File: src/rtl/mem_arbiter.sv
// Two-port arbiter onto one pulse-request memory: read grant 1 cycle after capture, completion 1 cycle after mem_rd_valid.
// One pending request per port, excess pulses are dropped and flagged; MEM_ARB_TIMEOUT_EN adds a read-wait timeout.
module mem_arbiter #(
  parameter int ADDR_W      = 16,
  parameter int DATA_W      = 32,
  parameter int RR          = 1,
  parameter int TIMEOUT_CYC = 255
) (
  input  logic              clk,
  input  logic              rst_n,
  input  logic              c_rd_en,
  input  logic              c_wr_en,
  input  logic [ADDR_W-1:0] c_addr,
  input  logic [DATA_W-1:0] c_wr_data,
  output logic [DATA_W-1:0] c_rd_data,
  output logic              c_rd_valid,
  input  logic              d_rd_en,
  input  logic              d_wr_en,
  input  logic [ADDR_W-1:0] d_addr,
  input  logic [DATA_W-1:0] d_wr_data,
  output logic [DATA_W-1:0] d_rd_data,
  output logic              d_rd_valid,
  output logic              mem_rd_en,
  output logic              mem_wr_en,
  output logic [ADDR_W-1:0] mem_addr,
  output logic [DATA_W-1:0] mem_wr_data,
  input  logic [DATA_W-1:0] mem_rd_data,
  input  logic              mem_rd_valid,
  output logic [1:0]        overflow,
  output logic              busy
`ifdef MEM_ARB_TIMEOUT_EN
  ,
  output logic              timeout_err
`endif
);

  typedef enum logic {IDLE, RD_WAIT} state_t;

  typedef struct packed {
    logic              wr;
    logic [ADDR_W-1:0] addr;
    logic [DATA_W-1:0] data;
  } req_t;

  state_t            state;
  logic [1:0]        pend;
  req_t              req_q [2];
  req_t              new_req [2];
  logic              last_grant;   // 0 = C, 1 = D
  logic              owner;
  logic [1:0]        req_in;
  logic [1:0]        both_in;
  logic              grant_vld;
  logic              gsel;
  logic [1:0]        grant_oh;
  req_t              gnt;
  logic              rd_done;
  logic [DATA_W-1:0] rd_done_dat;

`ifdef MEM_ARB_TIMEOUT_EN
  localparam int CNT_W = ($clog2(TIMEOUT_CYC + 1) > 8) ? $clog2(TIMEOUT_CYC + 1) : 8;
  localparam logic [CNT_W-1:0] TO_LAST = CNT_W'(TIMEOUT_CYC - 1);
  logic [CNT_W-1:0] cnt;
`endif

  always_comb begin
    req_in     = {d_rd_en | d_wr_en, c_rd_en | c_wr_en};
    both_in    = {d_rd_en & d_wr_en, c_rd_en & c_wr_en};
    new_req[0] = '{wr: c_wr_en, addr: c_addr, data: c_wr_data};
    new_req[1] = '{wr: d_wr_en, addr: d_addr, data: d_wr_data};
    grant_vld  = (state == IDLE) && (pend != 2'b00);
    // On a tie round-robin hands the grant to whoever did not win last time.
    if (pend == 2'b11) gsel = (RR != 0) ? ~last_grant : 1'b0;
    else               gsel = pend[1];
    grant_oh    = grant_vld ? (gsel ? 2'b10 : 2'b01) : 2'b00;
    gnt         = req_q[gsel];
    rd_done     = (state == RD_WAIT) && mem_rd_valid;
    rd_done_dat = mem_rd_data;
`ifdef MEM_ARB_TIMEOUT_EN
    if ((state == RD_WAIT) && !mem_rd_valid && (cnt == TO_LAST)) begin
      rd_done     = 1'b1;
      rd_done_dat = DATA_W'(32'hDEADBEEF);
    end
`endif
  end

  always_ff @(posedge clk) begin
    if (!rst_n) begin
      state       <= IDLE;
      pend        <= 2'b00;
      req_q[0]    <= '0;
      req_q[1]    <= '0;
      last_grant  <= 1'b1;
      owner       <= 1'b0;
      mem_rd_en   <= 1'b0;
      mem_wr_en   <= 1'b0;
      mem_addr    <= '0;
      mem_wr_data <= '0;
      c_rd_data   <= '0;
      c_rd_valid  <= 1'b0;
      d_rd_data   <= '0;
      d_rd_valid  <= 1'b0;
      overflow    <= 2'b00;
      busy        <= 1'b0;
`ifdef MEM_ARB_TIMEOUT_EN
      cnt         <= '0;
      timeout_err <= 1'b0;
`endif
    end else begin
      mem_rd_en  <= 1'b0;
      mem_wr_en  <= 1'b0;
      c_rd_valid <= 1'b0;
      d_rd_valid <= 1'b0;

      case (state)
        IDLE: begin
          if (grant_vld) begin
            last_grant  <= gsel;
            pend[gsel]  <= 1'b0;
            mem_addr    <= gnt.addr;
            if (gnt.wr) begin
              mem_wr_en   <= 1'b1;
              mem_wr_data <= gnt.data;
            end else begin
              mem_rd_en <= 1'b1;
              owner     <= gsel;
              busy      <= 1'b1;
              state     <= RD_WAIT;
`ifdef MEM_ARB_TIMEOUT_EN
              cnt       <= '0;
`endif
            end
          end
        end
        RD_WAIT: begin
          if (rd_done) begin
            if (owner) begin
              d_rd_valid <= 1'b1;
              d_rd_data  <= rd_done_dat;
            end else begin
              c_rd_valid <= 1'b1;
              c_rd_data  <= rd_done_dat;
            end
            busy  <= 1'b0;
            state <= IDLE;
`ifdef MEM_ARB_TIMEOUT_EN
            if (!mem_rd_valid) timeout_err <= 1'b1;
          end else begin
            cnt <= cnt + CNT_W'(1);
`endif
          end
        end
        default: state <= IDLE;
      endcase

      // Capture runs after the grant so a buffer freed this edge can be refilled this edge.
      for (int p = 0; p < 2; p++) begin
        if (req_in[p]) begin
          if (!pend[p] || grant_oh[p]) begin
            pend[p]  <= 1'b1;
            req_q[p] <= new_req[p];
          end else begin
            overflow[p] <= 1'b1;
          end
          if (both_in[p]) overflow[p] <= 1'b1;
        end
      end
    end
  end

endmodule

File: config.mk
export PLATFORM = asap7
export DESIGN_NAME = mem_arbiter
export DESIGN_NICKNAME = d
export VERILOG_FILES = /design/src/rtl/mem_arbiter.sv
export SDC_FILE = /design/constraint.sdc
export NUM_CORES = 1
export LEC_CHECK = 0
export ABC_AREA = 1
export BUFFER_PORTS_ARGS = -buffer_cell BUFx2_ASAP7_75t_R
export CORE_MARGIN = 1
export CORE_UTILIZATION = 40
export CORNER = BC
export DETAILED_ROUTE_END_ITERATION = 7
export GPL_TIMING_DRIVEN = 0
export PLACE_DENSITY = 0.59
export SYNTH_ARGS = -nofsm -noshare
export SYNTH_HDL_FRONTEND = slang
export SYNTH_SLANG_ARGS = --single-unit
File: constraint.sdc
# times in ps, capacitances in fF
create_clock -name clk -period 210 [get_ports clk]
set_input_delay 21 -clock clk [delete_from_list [all_inputs] [get_ports clk]]
set_output_delay 21 -clock clk [all_outputs]
set_load 2 [all_outputs]
==> Word level (Yosys, flattened, before mapping) <==
Memory sizes are Yosys's and may differ from the RTL's.
Cells that the tools add are included.
{ "word_totals": {"ramBits": 98, "wordCells": 94, "reg_bits": 124, "input_bits": 135, "mem_count": 1} }
{ "classes": {"magnitude_cmp": 2, "mux": 37, "eq_ne": 6, "bitwise": 14, "n_reduce_logical": 19} }
{ "memory_table": {"columns": ["name", "depth", "width", "rd", "rd_clocked_by_memory_dff", "write_ports", "line_no", "text"], "rows": [
  ["req_q", 2, 49, 1, 0, 2, "47", "req_t req_q [2];"]
]} }
{ "op_table": {"columns": ["cell", "n"], "rows": [
  ["49-bit 2-to-1 mux", 2],
  ["1-bit 2-to-1 mux", 28],
  ["3-bit AND reduction", 6],
  ["2-bit 2-to-1 mux", 4],
  ["2-bit inequality test, second input constant", 4],
  ["1-bit inverter", 6],
  ["2-bit AND reduction", 3],
  ["1-bit bitwise OR", 4],
  ["1-bit case mux with 2 select lines", 2],
  ["1-bit logical AND", 3],
  ["3-bit OR reduction", 1],
  ["1-bit bitwise AND", 2],
  ["2-bit bitwise AND", 1],
  ["2-bit equality test, second input constant", 1],
  ["1-bit logical NOT", 2],
  ["1-bit logical OR", 2],
  ["1-bit by 2-bit less-than comparator with 1-bit output, second input constant", 1],
  ["2-bit by 1-bit inequality test with 1-bit output, second input constant", 1],
  ["2-bit inverter", 1],
  ["2-bit nonzero test", 1],
  ["2-bit OR reduction", 1],
  ["1-bit demux with 1-bit select", 1],
  ["1-bit greater-or-equal comparator, second input constant", 1]
]} }

==> Longest topological paths before layout <==
Gate-level depths: netlist (run 1).
{ "depth": {"ltp_word": 12, "ltp_mapped": 9} }

==> Worst setup path after synthesis (run 1) <==
No wires, ideal clock.
{ "synth_timing": {"path_kind": "flip-flop to flip-flop", "startpoint": "register state", "endpoint": "register mem_wr_data[10]", "setup_time_ps": 15.4, "t_arrival_ps": 181.2, "stages_incl_launch_ff": 10, "slack_ps": 13.5, "required_time_ps": 194.6, "cell_sequence": "DFFHQNx1 INVx2 AO21x1 BUFx3 INVx4 OAI21x1 BUFx3 BUFx3 AND2x2 NOR2x1"} }
{ "synth_via": {"elab_chain_cells": 3} }
{ "synth_lines": {"columns": ["element", "line_no", "text"], "rows": [
  ["start: declaration", "45", "state_t state;"],
  ["start signal: assignment", "89", "state <= IDLE;"],
  ["start signal: assignment", "128", "state <= RD_WAIT;"],
  ["start signal: assignment", "145", "state <= IDLE;"],
  ["1-bit inverter (no source line) (*)", null, null],
  ["1-bit logical AND", "71", "grant_vld = (state == IDLE) && (pend != 2'b00);"],
  ["3-bit AND reduction (no source line) (*)", null, null],
  ["end signal: assignment", "123", "mem_wr_data <= gnt.data;"],
  ["end: declaration", "26", "output logic [DATA_W-1:0] mem_wr_data,"]
]} }
Every way passes the cells marked *; elsewhere a longest branch is shown, timed or not.
A chain may end at the register's enable or synchronous reset.

==> tab_implementation.tex, run 1 <==
\begin{tabular}{lr}
\hline
Metric & Value \\
\hline
\multicolumn{2}{l}{\textbf{Outcome}} \\
\quad Status & finished, final reports clean \\
\multicolumn{2}{l}{\textbf{Finish}} \\
\quad ANT cells & 0 \\
\quad Proportion of layout cells with a drive suffix above 1 & 50.5\% \\
\quad Fillers & 2113 \\
\quad Area taken by multi-input logic gates & 74.6 µm² \\
\quad Post-Layout Cell Count & 2201 \\
\quad Register area & 64.7 µm² \\
\quad Signed area change from the synthesized netlist to the final layout & 43.3\% \\
\quad Number of nets in the final layout & 2174 \\
\multicolumn{2}{l}{\textbf{STA}} \\
\quad Total count of max-transition violations in the final report & 0 \\
\quad Worst clock skew on the final layout & 4.44 ps \\
\quad Max-slew headroom & 78.9\% \\
\quad Min cycle time layout & 205 ps \\
\quad Slew at the pin with the worst max-slew slack & 67.4 ps \\
\quad Unrepaired setup endpoints after global routing & no \\
\quad Final critical-path share of the clock period & 97.5\% \\
\quad Max Clock Freq & 4880 MHz \\
\quad Setup-failing EPs final & 0 \\
\quad Final Hold Vio Count & 0 \\
\multicolumn{2}{l}{\textbf{Setup path}} \\
\quad FF-to-FF setup slack & 5 ps \\
\quad Sort of element at the end of the critical path & flip-flop \\
\quad Data required time at the worst endpoint & 267 ps \\
\quad Largest fanout on the critical path & 10 \\
\quad Worst R2R End & req\_q[1][11] \\
\quad Setup crit start kind & flip-flop \\
\quad Critical path arrival & 262 ps \\
\quad Number of cells on the worst reg-to-reg path & 9 \\
\quad Start-to-end type of the worst setup path & reg -> reg \\
\quad Worst reg2reg path startpoint & pend[1] \\
\multicolumn{2}{l}{\textbf{Clocking}} \\
\quad Insertion delay of the later-clocked pin in the worst-skew pair & 72 ps \\
\quad Number of buffers inserted during clock tree synthesis & 27 \\
\quad Clock-pin slew on the worst setup and hold paths & 12 ps \\
\quad CTS sink cnt & 222 \\
\quad Largest buffer count on any clock path & 3 \\
\quad Maximum level of the CTS H-tree & 1 \\
\quad TritonCTS clock tree & built \\
\quad CTS root buf & BUFx4\_ASAP7\_75t\_R \\
\multicolumn{2}{l}{\textbf{Detailed routing}} \\
\quad Number of nets with antenna violations after routing & 0 \\
\quad Total wire length after detailed routing & 4180 µm \\
\quad Vias & 13200 \\
\quad Detailed-routing iteration count for the pre-antenna-repair pass & 4 \\
\quad Via density per instance & 6.02 \\
\quad M3 routed WL & 2000 µm \\
\quad DRC marker count from the first detailed-route iteration & 194 \\
\quad Number of design rule violations left after detail routing & 0 \\
\quad Average wire per cell in the routed design & 1.90 µm \\
\quad Length of routed M4 wiring & 310 µm \\
\quad Wl on M2 & 1710 µm \\
\multicolumn{2}{l}{\textbf{Synth}} \\
\quad Fraction of registers with async set/reset & 0\% \\
\quad Top-count cell post-synth & OAI21x1\_ASAP7\_75t\_R \\
\quad Top cell type's share of synthesized area & 41.2\% \\
\quad Syn Nets & 1370 \\
\quad Warnings, synthesis & 1 \\
\quad Post-synthesis cell area & 157 µm² \\
\quad Synthesized instance count & 1235 \\
\quad Leading cell types by count after synthesis & OAI21x1\_ASAP7\_75t\_R, INVx1\_ASAP7\_75t\_R, DFFHQNx1\_ASAP7\_75t\_R \\
\quad Cell type contributing the most total cell area after synthesis & DFFHQNx1\_ASAP7\_75t\_R \\
\quad Sequential share of the synthesized area & 41.2\% \\
\quad Main flop type after synthesis & DFFHQNx1\_ASAP7\_75t\_R \\
\quad Mapped Avg Cell Area & 0.127 µm² \\
\quad Post-synthesis sequential element count & 222 \\
\quad Synth area leaders & DFFHQNx1\_ASAP7\_75t\_R, OAI21x1\_ASAP7\_75t\_R, NAND2x1\_ASAP7\_75t\_R \\
\quad Synth unique cells & 22 \\
\multicolumn{2}{l}{\textbf{Worst hold path}} \\
\quad Hold path cells & 5 \\
\quad Startpoint of the tightest hold check path & c\_rd\_en \\
\quad Worst Hold Endpoint & pend[0] \\
\quad Tightest Hold Check Type & in -> reg \\
\multicolumn{2}{l}{\textbf{Placed design}} \\
\quad GPL Wtd Cong & 0.539 \\
\quad Port Buffers & 252 \\
\quad Placed Cells incl. Taps & 1633 \\
\quad Detailed placement HPWL & 2830 µm \\
\multicolumn{2}{l}{\textbf{Pwr}} \\
\quad Maximum vdd ir drop & 5970 µV \\
\quad Power per Cell Area & 21800 mW/mm² \\
\quad Pleak & 133 nW \\
\quad Total power of the final layout & 4.91 mW \\
\multicolumn{2}{l}{\textbf{Floorplan}} \\
\quad Core Box Area & 390 µm² \\
\quad IO Count & 254 \\
\quad Horizontal die dimension & 21.8 µm \\
\quad Vert. Die Dim & 21.8 µm \\
\quad Total Die Area & 476 µm² \\
\quad Starting density of the core & 40.3\% \\
\quad Number of rows in the core area & 73 \\
\multicolumn{2}{l}{\textbf{Global route}} \\
\quad Total gr overflow & 0 \\
\quad Via count of the first global-routing pass & 12300 \\
\quad Global-route wire length before repair & 6260 µm \\
\quad Overall fraction of global-route tracks in use & 10.1\% \\
\quad Maximum number of pins on one net before global-route repair & 13 \\
\multicolumn{2}{l}{\textbf{Flow run}} \\
\quad Maximum capacitance violations & 0 \\
\hline
\end{tabular}
-- layer usage --
layer / global-route usage, % / share of wire [%]
M7: 0 / 0
M6: 0 / 0
M4: 2.58 / 7.4
M3: 19.9 / 48
M5: 2.48 / 3.9
M2: 24.2 / 41
-- stage by stage --
step | hold WS (ps) | TNS [ps] | cell area [µm²] | util, % | setup slack [ps]
2_1_floorplan | 21.4 | 0 | 157 | - | 13.5
3_3_place_gp | 34.4 | -627 | 180 | 46.1 | -17.3
3_5_place_dp | 34.4 | -632 | 180 | 46.1 | -18.2
4_1_cts | -33.2 | -0.113 | 211 | 54.2 | -0.113
5_1_grt | 0.688 | 0 | 225 | 57.8 | 0.0709
6_report | 4.77 | 0 | 225 | 57.8 | 5.24
-- state kept, by name (all words and copies together) (netlist names), 2 cells and up --
| register | flops |
|---|---|
| c_rd_data | 32 |
| overflow | 2 |
| mem_wr_data | 32 |
| req_q | 98 |
| mem_addr | 16 |
| d_rd_data | 32 |
| pend | 2 |
-- worst max-delay path, stage by stage, from the launching register on --
cell                  delay, ps
DFFHQNx1_ASAP7_75t_R         47
INVx3_ASAP7_75t_R            14
AOI21x1_ASAP7_75t_R          12
OAI21x1_ASAP7_75t_R           8
BUFx3_ASAP7_75t_R            18
INVx3_ASAP7_75t_R            14
BUFx2_ASAP7_75t_R            34
OAI21x1_ASAP7_75t_R          12
BUFx2_ASAP7_75t_R            16
OAI21x1_ASAP7_75t_R           8
-- layout make-up --
cell class / instances / area share [%]
plain buffers: 98 / 3.74
clock buffers: 45 / 2.85
inverters: 227 / 4.47
multi-input cells: 688 / 33.1
flip-flops and latches: 222 / 28.8
well taps: 146 / 1.89
repair buffers: 775 / 25.2
-- layout by cell type (no fill, tap or decap) --
master,synthesis,routed
INVx1_ASAP7_75t_R,223,223
INVx3_ASAP7_75t_R,1,2
BUFx12f_ASAP7_75t_R,0,1
OA211x2_ASAP7_75t_R,64,64
DFFHQNx2_ASAP7_75t_R,0,1
BUFx12_ASAP7_75t_R,0,1
INVx5_ASAP7_75t_R,0,1
OAI21x1_ASAP7_75t_R,267,267
NOR2x1_ASAP7_75t_R,39,39
NOR2x2_ASAP7_75t_R,2,2
OA21x2_ASAP7_75t_R,17,17
BUFx4f_ASAP7_75t_R,3,22
BUFx2_ASAP7_75t_R,70,837
AO21x1_ASAP7_75t_R,22,22
AND2x2_ASAP7_75t_R,32,32
BUFx4_ASAP7_75t_R,1,4
NAND3x1_ASAP7_75t_R,49,49
AO22x1_ASAP7_75t_R,1,1
BUFx3_ASAP7_75t_R,22,24
AOI21x1_ASAP7_75t_R,25,25
DFFHQNx1_ASAP7_75t_R,222,221
OAI22x1_ASAP7_75t_R,1,1
BUFx6f_ASAP7_75t_R,2,5
BUFx8_ASAP7_75t_R,0,24
INVx2_ASAP7_75t_R,2,1
NAND2x1_ASAP7_75t_R,169,169
-- repair_timing --
item                                    CTS  global route
endpoints found under the setup margin   70           126
hold buffers                            337           177
setup buffers                             2             7
hold endpoints to repair                169           123
gates resized for setup                  11            14
pin swaps                                 0             1
-- cell families after synthesis --
logic type             synth area share, %
DFF                                   41.2
buffers and inverters                 11.3
AOI/OAI and AO/OA                     28.9
and+or+nand+nor                       18.5
-- report_power, final --
| part | switching, mW | total (mW) | internal [mW] |
|---|---|---|---|
| Combinational | 0.848 | 1.58 | 0.728 |
| Sequential | 0.107 | 2.01 | 1.91 |
| Clock | 0.584 | 1.32 | 0.738 |
| Total | 1.54 | 4.91 | 3.37 |
-- worst max path at each step --
stage,from,to,cells past startpoint
after floorplan,state,mem_wr_data[10],9
final,pend[1],req_q[1][11],9
after CTS,pend[0],mem_wr_data[7],9
after global routing,state,c_rd_data[13],8
after detailed placement,state,mem_wr_data[7],9
after global placement,state,mem_wr_data[6],9
No activity file was read; power rests on OpenSTA's default activity.
==> inputs of run 2 (changes only) <==
Settings changed: CAP_MARGIN set to 20, SETUP_SLACK_MARGIN set to 50.0.
==> tab_implementation.tex, run 2 (synthesized netlist as in run 1, its figures left out) <==
\begin{tabular}{lr}
\hline
Metric & Value \\
\hline
\multicolumn{2}{l}{\textbf{Detailed routing}} \\
\quad Wl on M2 & 1830 µm \\
\quad Average wire per cell in the routed design & 2.01 µm \\
\quad Via density per instance & 6.10 \\
\quad Number of design rule violations left after detail routing & 0 \\
\quad DRC marker count from the first detailed-route iteration & 143 \\
\quad Vias & 14300 \\
\quad Detailed-routing iteration count for the pre-antenna-repair pass & 6 \\
\quad Number of nets with antenna violations after routing & 0 \\
\quad Total wire length after detailed routing & 4690 µm \\
\quad M3 routed WL & 2350 µm \\
\quad Length of routed M4 wiring & 353 µm \\
\multicolumn{2}{l}{\textbf{Pwr}} \\
\quad Power per Cell Area & 21200 mW/mm² \\
\quad Total power of the final layout & 5.52 mW \\
\quad Maximum vdd ir drop & 6340 µV \\
\quad Logic pwr share & 38.2\% \\
\quad Switching power & 1.71 mW \\
\quad Share of total power consumed by net switching & 31.0\% \\
\quad Pleak & 181 nW \\
\quad Design internal power & 3.81 mW \\
\quad Part of the power in the clock network & 25.3\% \\
\quad Sequential share of power & 36.5\% \\
\multicolumn{2}{l}{\textbf{Finish}} \\
\quad Number of nets in the final layout & 2308 \\
\quad Proportion of layout cells with a drive suffix above 1 & 57.5\% \\
\quad Signed area change from the synthesized netlist to the final layout & 65.2\% \\
\quad Most flop-heavy register & req\_q \\
\quad Commonest non-fill, non-tap cell in the layout & BUFx2\_ASAP7\_75t\_R \\
\quad Post-Layout Cell Count & 2339 \\
\quad Fillers & 1837 \\
\quad Max reg flops & 98 \\
\quad ANT cells & 0 \\
\quad Highest-count cells in the layout ignoring fill and taps & BUFx2\_ASAP7\_75t\_R, OAI21x1\_ASAP7\_75t\_R, INVx1\_ASAP7\_75t\_R, DFFHQNx1\_ASAP7\_75t\_R, BUFx3\_ASAP7\_75t\_R \\
\multicolumn{2}{l}{\textbf{Global route}} \\
\quad Global-route wire length before repair & 6550 µm \\
\quad Via count of the first global-routing pass & 12700 \\
\quad Overall fraction of global-route tracks in use & 10.6\% \\
\quad Total gr overflow & 0 \\
\quad Maximum number of pins on one net before global-route repair & 13 \\
\multicolumn{2}{l}{\textbf{Placed design}} \\
\quad Placed Cells incl. Taps & 1633 \\
\quad GPL Wtd Cong & 0.553 \\
\quad Placement Setup Slack & -3.41 ps \\
\quad Detailed placement HPWL & 2840 µm \\
\quad Port Buffers & 252 \\
\multicolumn{2}{l}{\textbf{Clocking}} \\
\quad Largest buffer count on any clock path & 3 \\
\quad Maximum level of the CTS H-tree & 1 \\
\quad Number of buffers inserted during clock tree synthesis & 27 \\
\quad CTS sink cnt & 222 \\
\quad CTS root buf & BUFx4\_ASAP7\_75t\_R \\
\quad Clock-pin slew on the worst setup and hold paths & 12 ps \\
\quad Insertion delay of the later-clocked pin in the worst-skew pair & 73 ps \\
\quad TritonCTS clock tree & built \\
\multicolumn{2}{l}{\textbf{Floorplan}} \\
\quad Starting density of the core & 40.3\% \\
\quad Total Die Area & 476 µm² \\
\quad Core Box Area & 390 µm² \\
\quad IO Count & 254 \\
\quad Number of rows in the core area & 73 \\
\quad Vert. Die Dim & 21.8 µm \\
\quad Horizontal die dimension & 21.8 µm \\
\multicolumn{2}{l}{\textbf{Setup path}} \\
\quad Setup crit start kind & flip-flop \\
\quad Largest fanout on the critical path & 6 \\
\quad Data required time at the worst endpoint & 272 ps \\
\quad Critical path arrival & 250 ps \\
\quad Sort of element at the end of the critical path & flip-flop \\
\quad Start-to-end type of the worst setup path & reg -> reg \\
\quad FF-to-FF setup slack & 22 ps \\
\multicolumn{2}{l}{\textbf{STA}} \\
\quad Setup-failing EPs final & 0 \\
\quad Max-slew headroom & 80.5\% \\
\quad Final Hold Vio Count & 0 \\
\quad Worst clock skew on the final layout & 4.84 ps \\
\quad Final TNS setup & 0 ps \\
\quad Unrepaired setup endpoints after global routing & yes \\
\quad Hold Worst Slack & 4.62 ps \\
\quad Total count of max-transition violations in the final report & 0 \\
\quad Slew at the pin with the worst max-slew slack & 62.4 ps \\
\quad Final critical-path share of the clock period & 89.4\% \\
\quad Minimum setup slack in the final design & 22.2 ps \\
\quad Min cycle time layout & 188 ps \\
\quad Max Clock Freq & 5320 MHz \\
\multicolumn{2}{l}{\textbf{Outcome}} \\
\quad Status & finished, final reports clean \\
\multicolumn{2}{l}{\textbf{Flow run}} \\
\quad Maximum capacitance violations & 0 \\
\multicolumn{2}{l}{\textbf{Worst hold path}} \\
\quad Tightest Hold Check Type & in -> reg \\
\hline
\end{tabular}
run 2: cell count changes in the layout (fill, tap and decap cells not counted), moves of 23 or more:
cell and change:
BUFx3_ASAP7_75t_R +189, BUFx2_ASAP7_75t_R -164, NAND2x1_ASAP7_75t_R -80, NAND2x2_ASAP7_75t_R +80, BUFx12f_ASAP7_75t_R +60, BUFx6f_ASAP7_75t_R +52, AND2x2_ASAP7_75t_R -23, AND2x4_ASAP7_75t_R +23
run 2: layer usage:
metal  track usage, %  up-vias
M1                  -     5786
M2               25.0     7627
M3               21.4      690
M4               2.57      152
M5               2.42        4
M6                  0        0
M7                  0        -
run 2: timing repair:
item,4_1_cts,5_1_grt
resized for setup,175,244
hold buffers,351,154
gates cloned,27,8
setup endpoints to repair,304,334
hold endpoints to repair,169,81
setup buffers,39,78
pin swaps,28,84
run 2: final timing paths:
check	startpoint	to	cells after the start
hold reg to reg	req_q[1][31]	mem_wr_data[31]	3
setup reg to reg	pend[1]	mem_wr_data[20]	9
setup / recovery	pend[1]	mem_wr_data[20]	9
hold / removal	mem_rd_data[17]	c_rd_data[17]	5
run 2: power by group through the flow:
stage	logic (mW)	registers [mW]	clock network (mW)
final	2.11	2.02	1.40
after global routing	2.18	2.03	1.46
after CTS	1.80	2.02	1.41
after detailed placement	1.39	2.06	0
after global placement	1.39	2.06	0
after floorplan	1.11	2.05	0
run 2: final cells by class:
class	instances	area, µm²	area share (%)
clock inverter	1	0.102	0.0393
timing repair buffer	909	77.0	29.6
buffer	98	15.7	6.06
multi-input combinational	688	80.8	31.1
tap	146	4.26	1.64
inverter	227	10.1	3.91
clock buffer	48	6.84	2.63
sequential	222	64.7	24.9
run 2: through the flow:
stage               area [µm²]  util (%)
floorplan                  162         -
global placement           185      47.5
detailed placement         185      47.5
CTS                        231      59.4
global route               260      66.6
finish                     260      66.6
run 2: critical path: stages (launching register included):
cell and delay [ps]:
DFFHQNx1_ASAP7_75t_R 47, INVx3_ASAP7_75t_R 12, BUFx6f_ASAP7_75t_R 15, BUFx6f_ASAP7_75t_R 12, AOI21x1_ASAP7_75t_R 9, OAI21x1_ASAP7_75t_R 13, BUFx6f_ASAP7_75t_R 20, BUFx6f_ASAP7_75t_R 20
AND2x4_ASAP7_75t_R 15, NOR2x1_ASAP7_75t_R 7
==> inputs of run 3 (changes only) <==
Settings changed: BUFFER_PORTS_ARGS -buffer_cell BUFx2_ASAP7_75t_R to -buffer_cell BUFx4_ASAP7_75t_R, PLACE_DENSITY 0.59 to not set, SKIP_LAST_GASP set to 1.
==> tab_implementation.tex, run 3 (synthesized netlist as in run 1, its figures left out) <==
\begin{tabular}{lr}
\hline
Metric & Value \\
\hline
\multicolumn{2}{l}{\textbf{Outcome}} \\
\quad Status & finished, final reports clean \\
\multicolumn{2}{l}{\textbf{STA}} \\
\quad Max-slew headroom & 79.2\% \\
\quad Slew at the pin with the worst max-slew slack & 66.6 ps \\
\quad Worst clock skew on the final layout & 4.88 ps \\
\quad Setup-failing EPs final & 0 \\
\quad Max Clock Freq & 5390 MHz \\
\quad Final Hold Vio Count & 0 \\
\quad Final critical-path share of the clock period & 88.4\% \\
\quad Unrepaired setup endpoints after global routing & yes \\
\quad Total count of max-transition violations in the final report & 0 \\
\quad Min cycle time layout & 186 ps \\
\multicolumn{2}{l}{\textbf{Global route}} \\
\quad Via count of the first global-routing pass & 13300 \\
\quad Total gr overflow & 0 \\
\quad Overall fraction of global-route tracks in use & 10.9\% \\
\quad Global-route wire length before repair & 6800 µm \\
\quad Maximum number of pins on one net before global-route repair & 13 \\
\multicolumn{2}{l}{\textbf{Setup path}} \\
\quad Slowest stage cell on the critical path & DFFHQNx2\_ASAP7\_75t\_R \\
\quad Worst reg2reg path startpoint & state \\
\quad Worst R2R End & mem\_wr\_data[13] \\
\quad FF-to-FF setup slack & 24 ps \\
\quad Number of cells on the worst reg-to-reg path & 9 \\
\quad Sort of element at the end of the critical path & flip-flop \\
\quad Max incr delay on CP & 51 ps \\
\quad Largest delay share family, worst path & buffers and inverters \\
\quad Largest fanout on the critical path & 10 \\
\quad Start-to-end type of the worst setup path & reg -> reg \\
\quad CP bufs+invs & 5 \\
\quad Worst setup path endpoint & mem\_wr\_data[13] \\
\quad Worst setup path start & state \\
\quad Critical path depth in cells & 9 \\
\quad Crit-path cells & INVx3 > AO21x1 > BUFx6f > INVx5 > OAI21x1 > BUFx6f > BUFx4f > OAI21x1 > NOR2x1 \\
\quad Setup crit start kind & flip-flop \\
\quad Critical path arrival & 247 ps \\
\quad Data required time at the worst endpoint & 271 ps \\
\multicolumn{2}{l}{\textbf{Detailed routing}} \\
\quad Detailed-routing iteration count for the pre-antenna-repair pass & 4 \\
\quad Number of nets with antenna violations after routing & 0 \\
\quad Via density per instance & 6.14 \\
\quad Total wire length after detailed routing & 4700 µm \\
\quad Average wire per cell in the routed design & 2.02 µm \\
\quad Length of routed M4 wiring & 369 µm \\
\quad Vias & 14300 \\
\quad Wl on M2 & 1810 µm \\
\quad M3 routed WL & 2380 µm \\
\quad Number of design rule violations left after detail routing & 0 \\
\quad DRC marker count from the first detailed-route iteration & 205 \\
\multicolumn{2}{l}{\textbf{Clocking}} \\
\quad CTS sink cnt & 222 \\
\quad CTS root buf & BUFx4\_ASAP7\_75t\_R \\
\quad TritonCTS clock tree & built \\
\quad Insertion delay of the later-clocked pin in the worst-skew pair & 73 ps \\
\quad Largest buffer count on any clock path & 3 \\
\quad Maximum level of the CTS H-tree & 1 \\
\quad Clock-pin slew on the worst setup and hold paths & 12 ps \\
\quad Number of buffers inserted during clock tree synthesis & 27 \\
\multicolumn{2}{l}{\textbf{Finish}} \\
\quad Max reg flops & 98 \\
\quad Final Cell Area & 262 µm² \\
\quad ANT cells & 0 \\
\quad Core occupancy in the finished layout & 67.3\% \\
\quad Post-Layout Cell Count & 2333 \\
\quad Most flop-heavy register & req\_q \\
\quad Number of nets in the final layout & 2302 \\
\quad Signed area change from the synthesized netlist to the final layout & 66.9\% \\
\quad Fillers & 1845 \\
\quad Highest-count cells in the layout ignoring fill and taps & BUFx2\_ASAP7\_75t\_R, OAI21x1\_ASAP7\_75t\_R, INVx1\_ASAP7\_75t\_R, DFFHQNx1\_ASAP7\_75t\_R, BUFx4f\_ASAP7\_75t\_R \\
\quad Commonest non-fill, non-tap cell in the layout & BUFx2\_ASAP7\_75t\_R \\
\quad Proportion of layout cells with a drive suffix above 1 & 56.8\% \\
\multicolumn{2}{l}{\textbf{Placed design}} \\
\quad Placed Cells incl. Taps & 1633 \\
\quad Detailed placement HPWL & 2880 µm \\
\quad Instance area after placement & 192 µm² \\
\quad GPL Wtd Cong & 0.545 \\
\quad Port Buffers & 252 \\
\multicolumn{2}{l}{\textbf{Worst hold path}} \\
\quad Tightest Hold Check Type & in -> reg \\
\multicolumn{2}{l}{\textbf{Pwr}} \\
\quad Maximum vdd ir drop & 7400 µV \\
\quad Power per Cell Area & 20900 mW/mm² \\
\quad Pleak & 183 nW \\
\multicolumn{2}{l}{\textbf{Floorplan}} \\
\quad Total Die Area & 476 µm² \\
\quad Starting density of the core & 40.3\% \\
\quad Number of rows in the core area & 73 \\
\quad IO Count & 254 \\
\quad Core Box Area & 390 µm² \\
\quad Horizontal die dimension & 21.8 µm \\
\quad Vert. Die Dim & 21.8 µm \\
\multicolumn{2}{l}{\textbf{Flow run}} \\
\quad Maximum capacitance violations & 0 \\
\hline
\end{tabular}
-- run 3: cell count changes in the layout (fill, tap and decap cells not counted), moves of 9 or more --
cell | previous run | this run
BUFx4_ASAP7_75t_R | 5 | 137
BUFx4f_ASAP7_75t_R | 20 | 142
BUFx6f_ASAP7_75t_R | 57 | 41
BUFx3_ASAP7_75t_R | 213 | 120
BUFx12f_ASAP7_75t_R | 61 | 52
AND2x2_ASAP7_75t_R | 9 | 32
AND2x4_ASAP7_75t_R | 23 | 0
NAND2x1_ASAP7_75t_R | 89 | 98
BUFx2_ASAP7_75t_R | 673 | 530
NAND2x2_ASAP7_75t_R | 80 | 71
-- run 3: how the worst min path moves through the flow --
stage,to,startpoint,depth (start not counted)
global placement,req_q[1][28],d_wr_data[28],3
floorplan,req_q[1][28],d_wr_data[28],2
CTS,req_q[1][37],d_addr[5],5
detailed placement,req_q[1][40],d_addr[8],3
finish,state,mem_rd_valid,6
global route,state,mem_rd_valid,6
-- run 3: power breakdown --
part / internal [mW] / total [mW] / switching [mW]
Combinational: 1.08 / 2.06 / 0.978
Sequential: 1.91 / 2.01 / 0.105
Clock: 0.815 / 1.42 / 0.602
-- run 3: layer usage --
| metal | global-route usage, % | share of wire (%) | up-vias |
|---|---|---|---|
| M1 | - | - | 5774 |
| M7 | 0 | 0 | - |
| M2 | 25.8 | 38 | 7638 |
| M5 | 2.14 | 3.1 | 0 |
| M4 | 2.43 | 7.8 | 152 |
| M3 | 22.7 | 51 | 769 |
| M6 | 0 | 0 | 0 |
-- run 3: repair_timing --
item,CTS,global route
gates cloned,18,7
endpoints found under the hold margin,169,68
hold buffers,362,135
pin swaps,33,44
setup buffers,100,29
endpoints found under the setup margin,325,334
resized for setup,253,86
-- run 3: final cells by class --
| type | count | area [µm²] | share of cell area (%) |
|---|---|---|---|
| Buffer | 98 | 14.8 | 5.65 |
| Clock buffer | 48 | 7.00 | 2.67 |
| Clock inverter | 1 | 0.0729 | 0.0278 |
| Inverter | 227 | 10.2 | 3.88 |
| Multi-Input combinational cell | 688 | 78.8 | 30.0 |
| Sequential cell | 222 | 64.7 | 24.7 |
| Tap cell | 146 | 4.26 | 1.62 |
| Timing Repair Buffer | 903 | 82.4 | 31.4 |
-- run 3: worst reg2reg max path, delay by kind of cell (launching register included) --
family / cells / stage delay (ps)
buffers and inverters: 5 / 78
AOI/OAI and AO/OA: 3 / 36
DFF: 1 / 51
and+or+nand+nor: 1 / 10
-- run 3: metrics by stage --
step           setup TNS [ps]  power, mW  hold slack [ps]  setup WS [ps]
2_1_floorplan               0       3.16             21.1           23.2
3_3_place_gp           -0.989       3.54             39.2         -0.435
3_5_place_dp            -1.06       3.55             39.3         -0.803
4_1_cts                     0       5.33            -14.5           28.1
5_1_grt                     0       5.64             1.12           19.0
6_report                    0       5.49             4.05           24.4
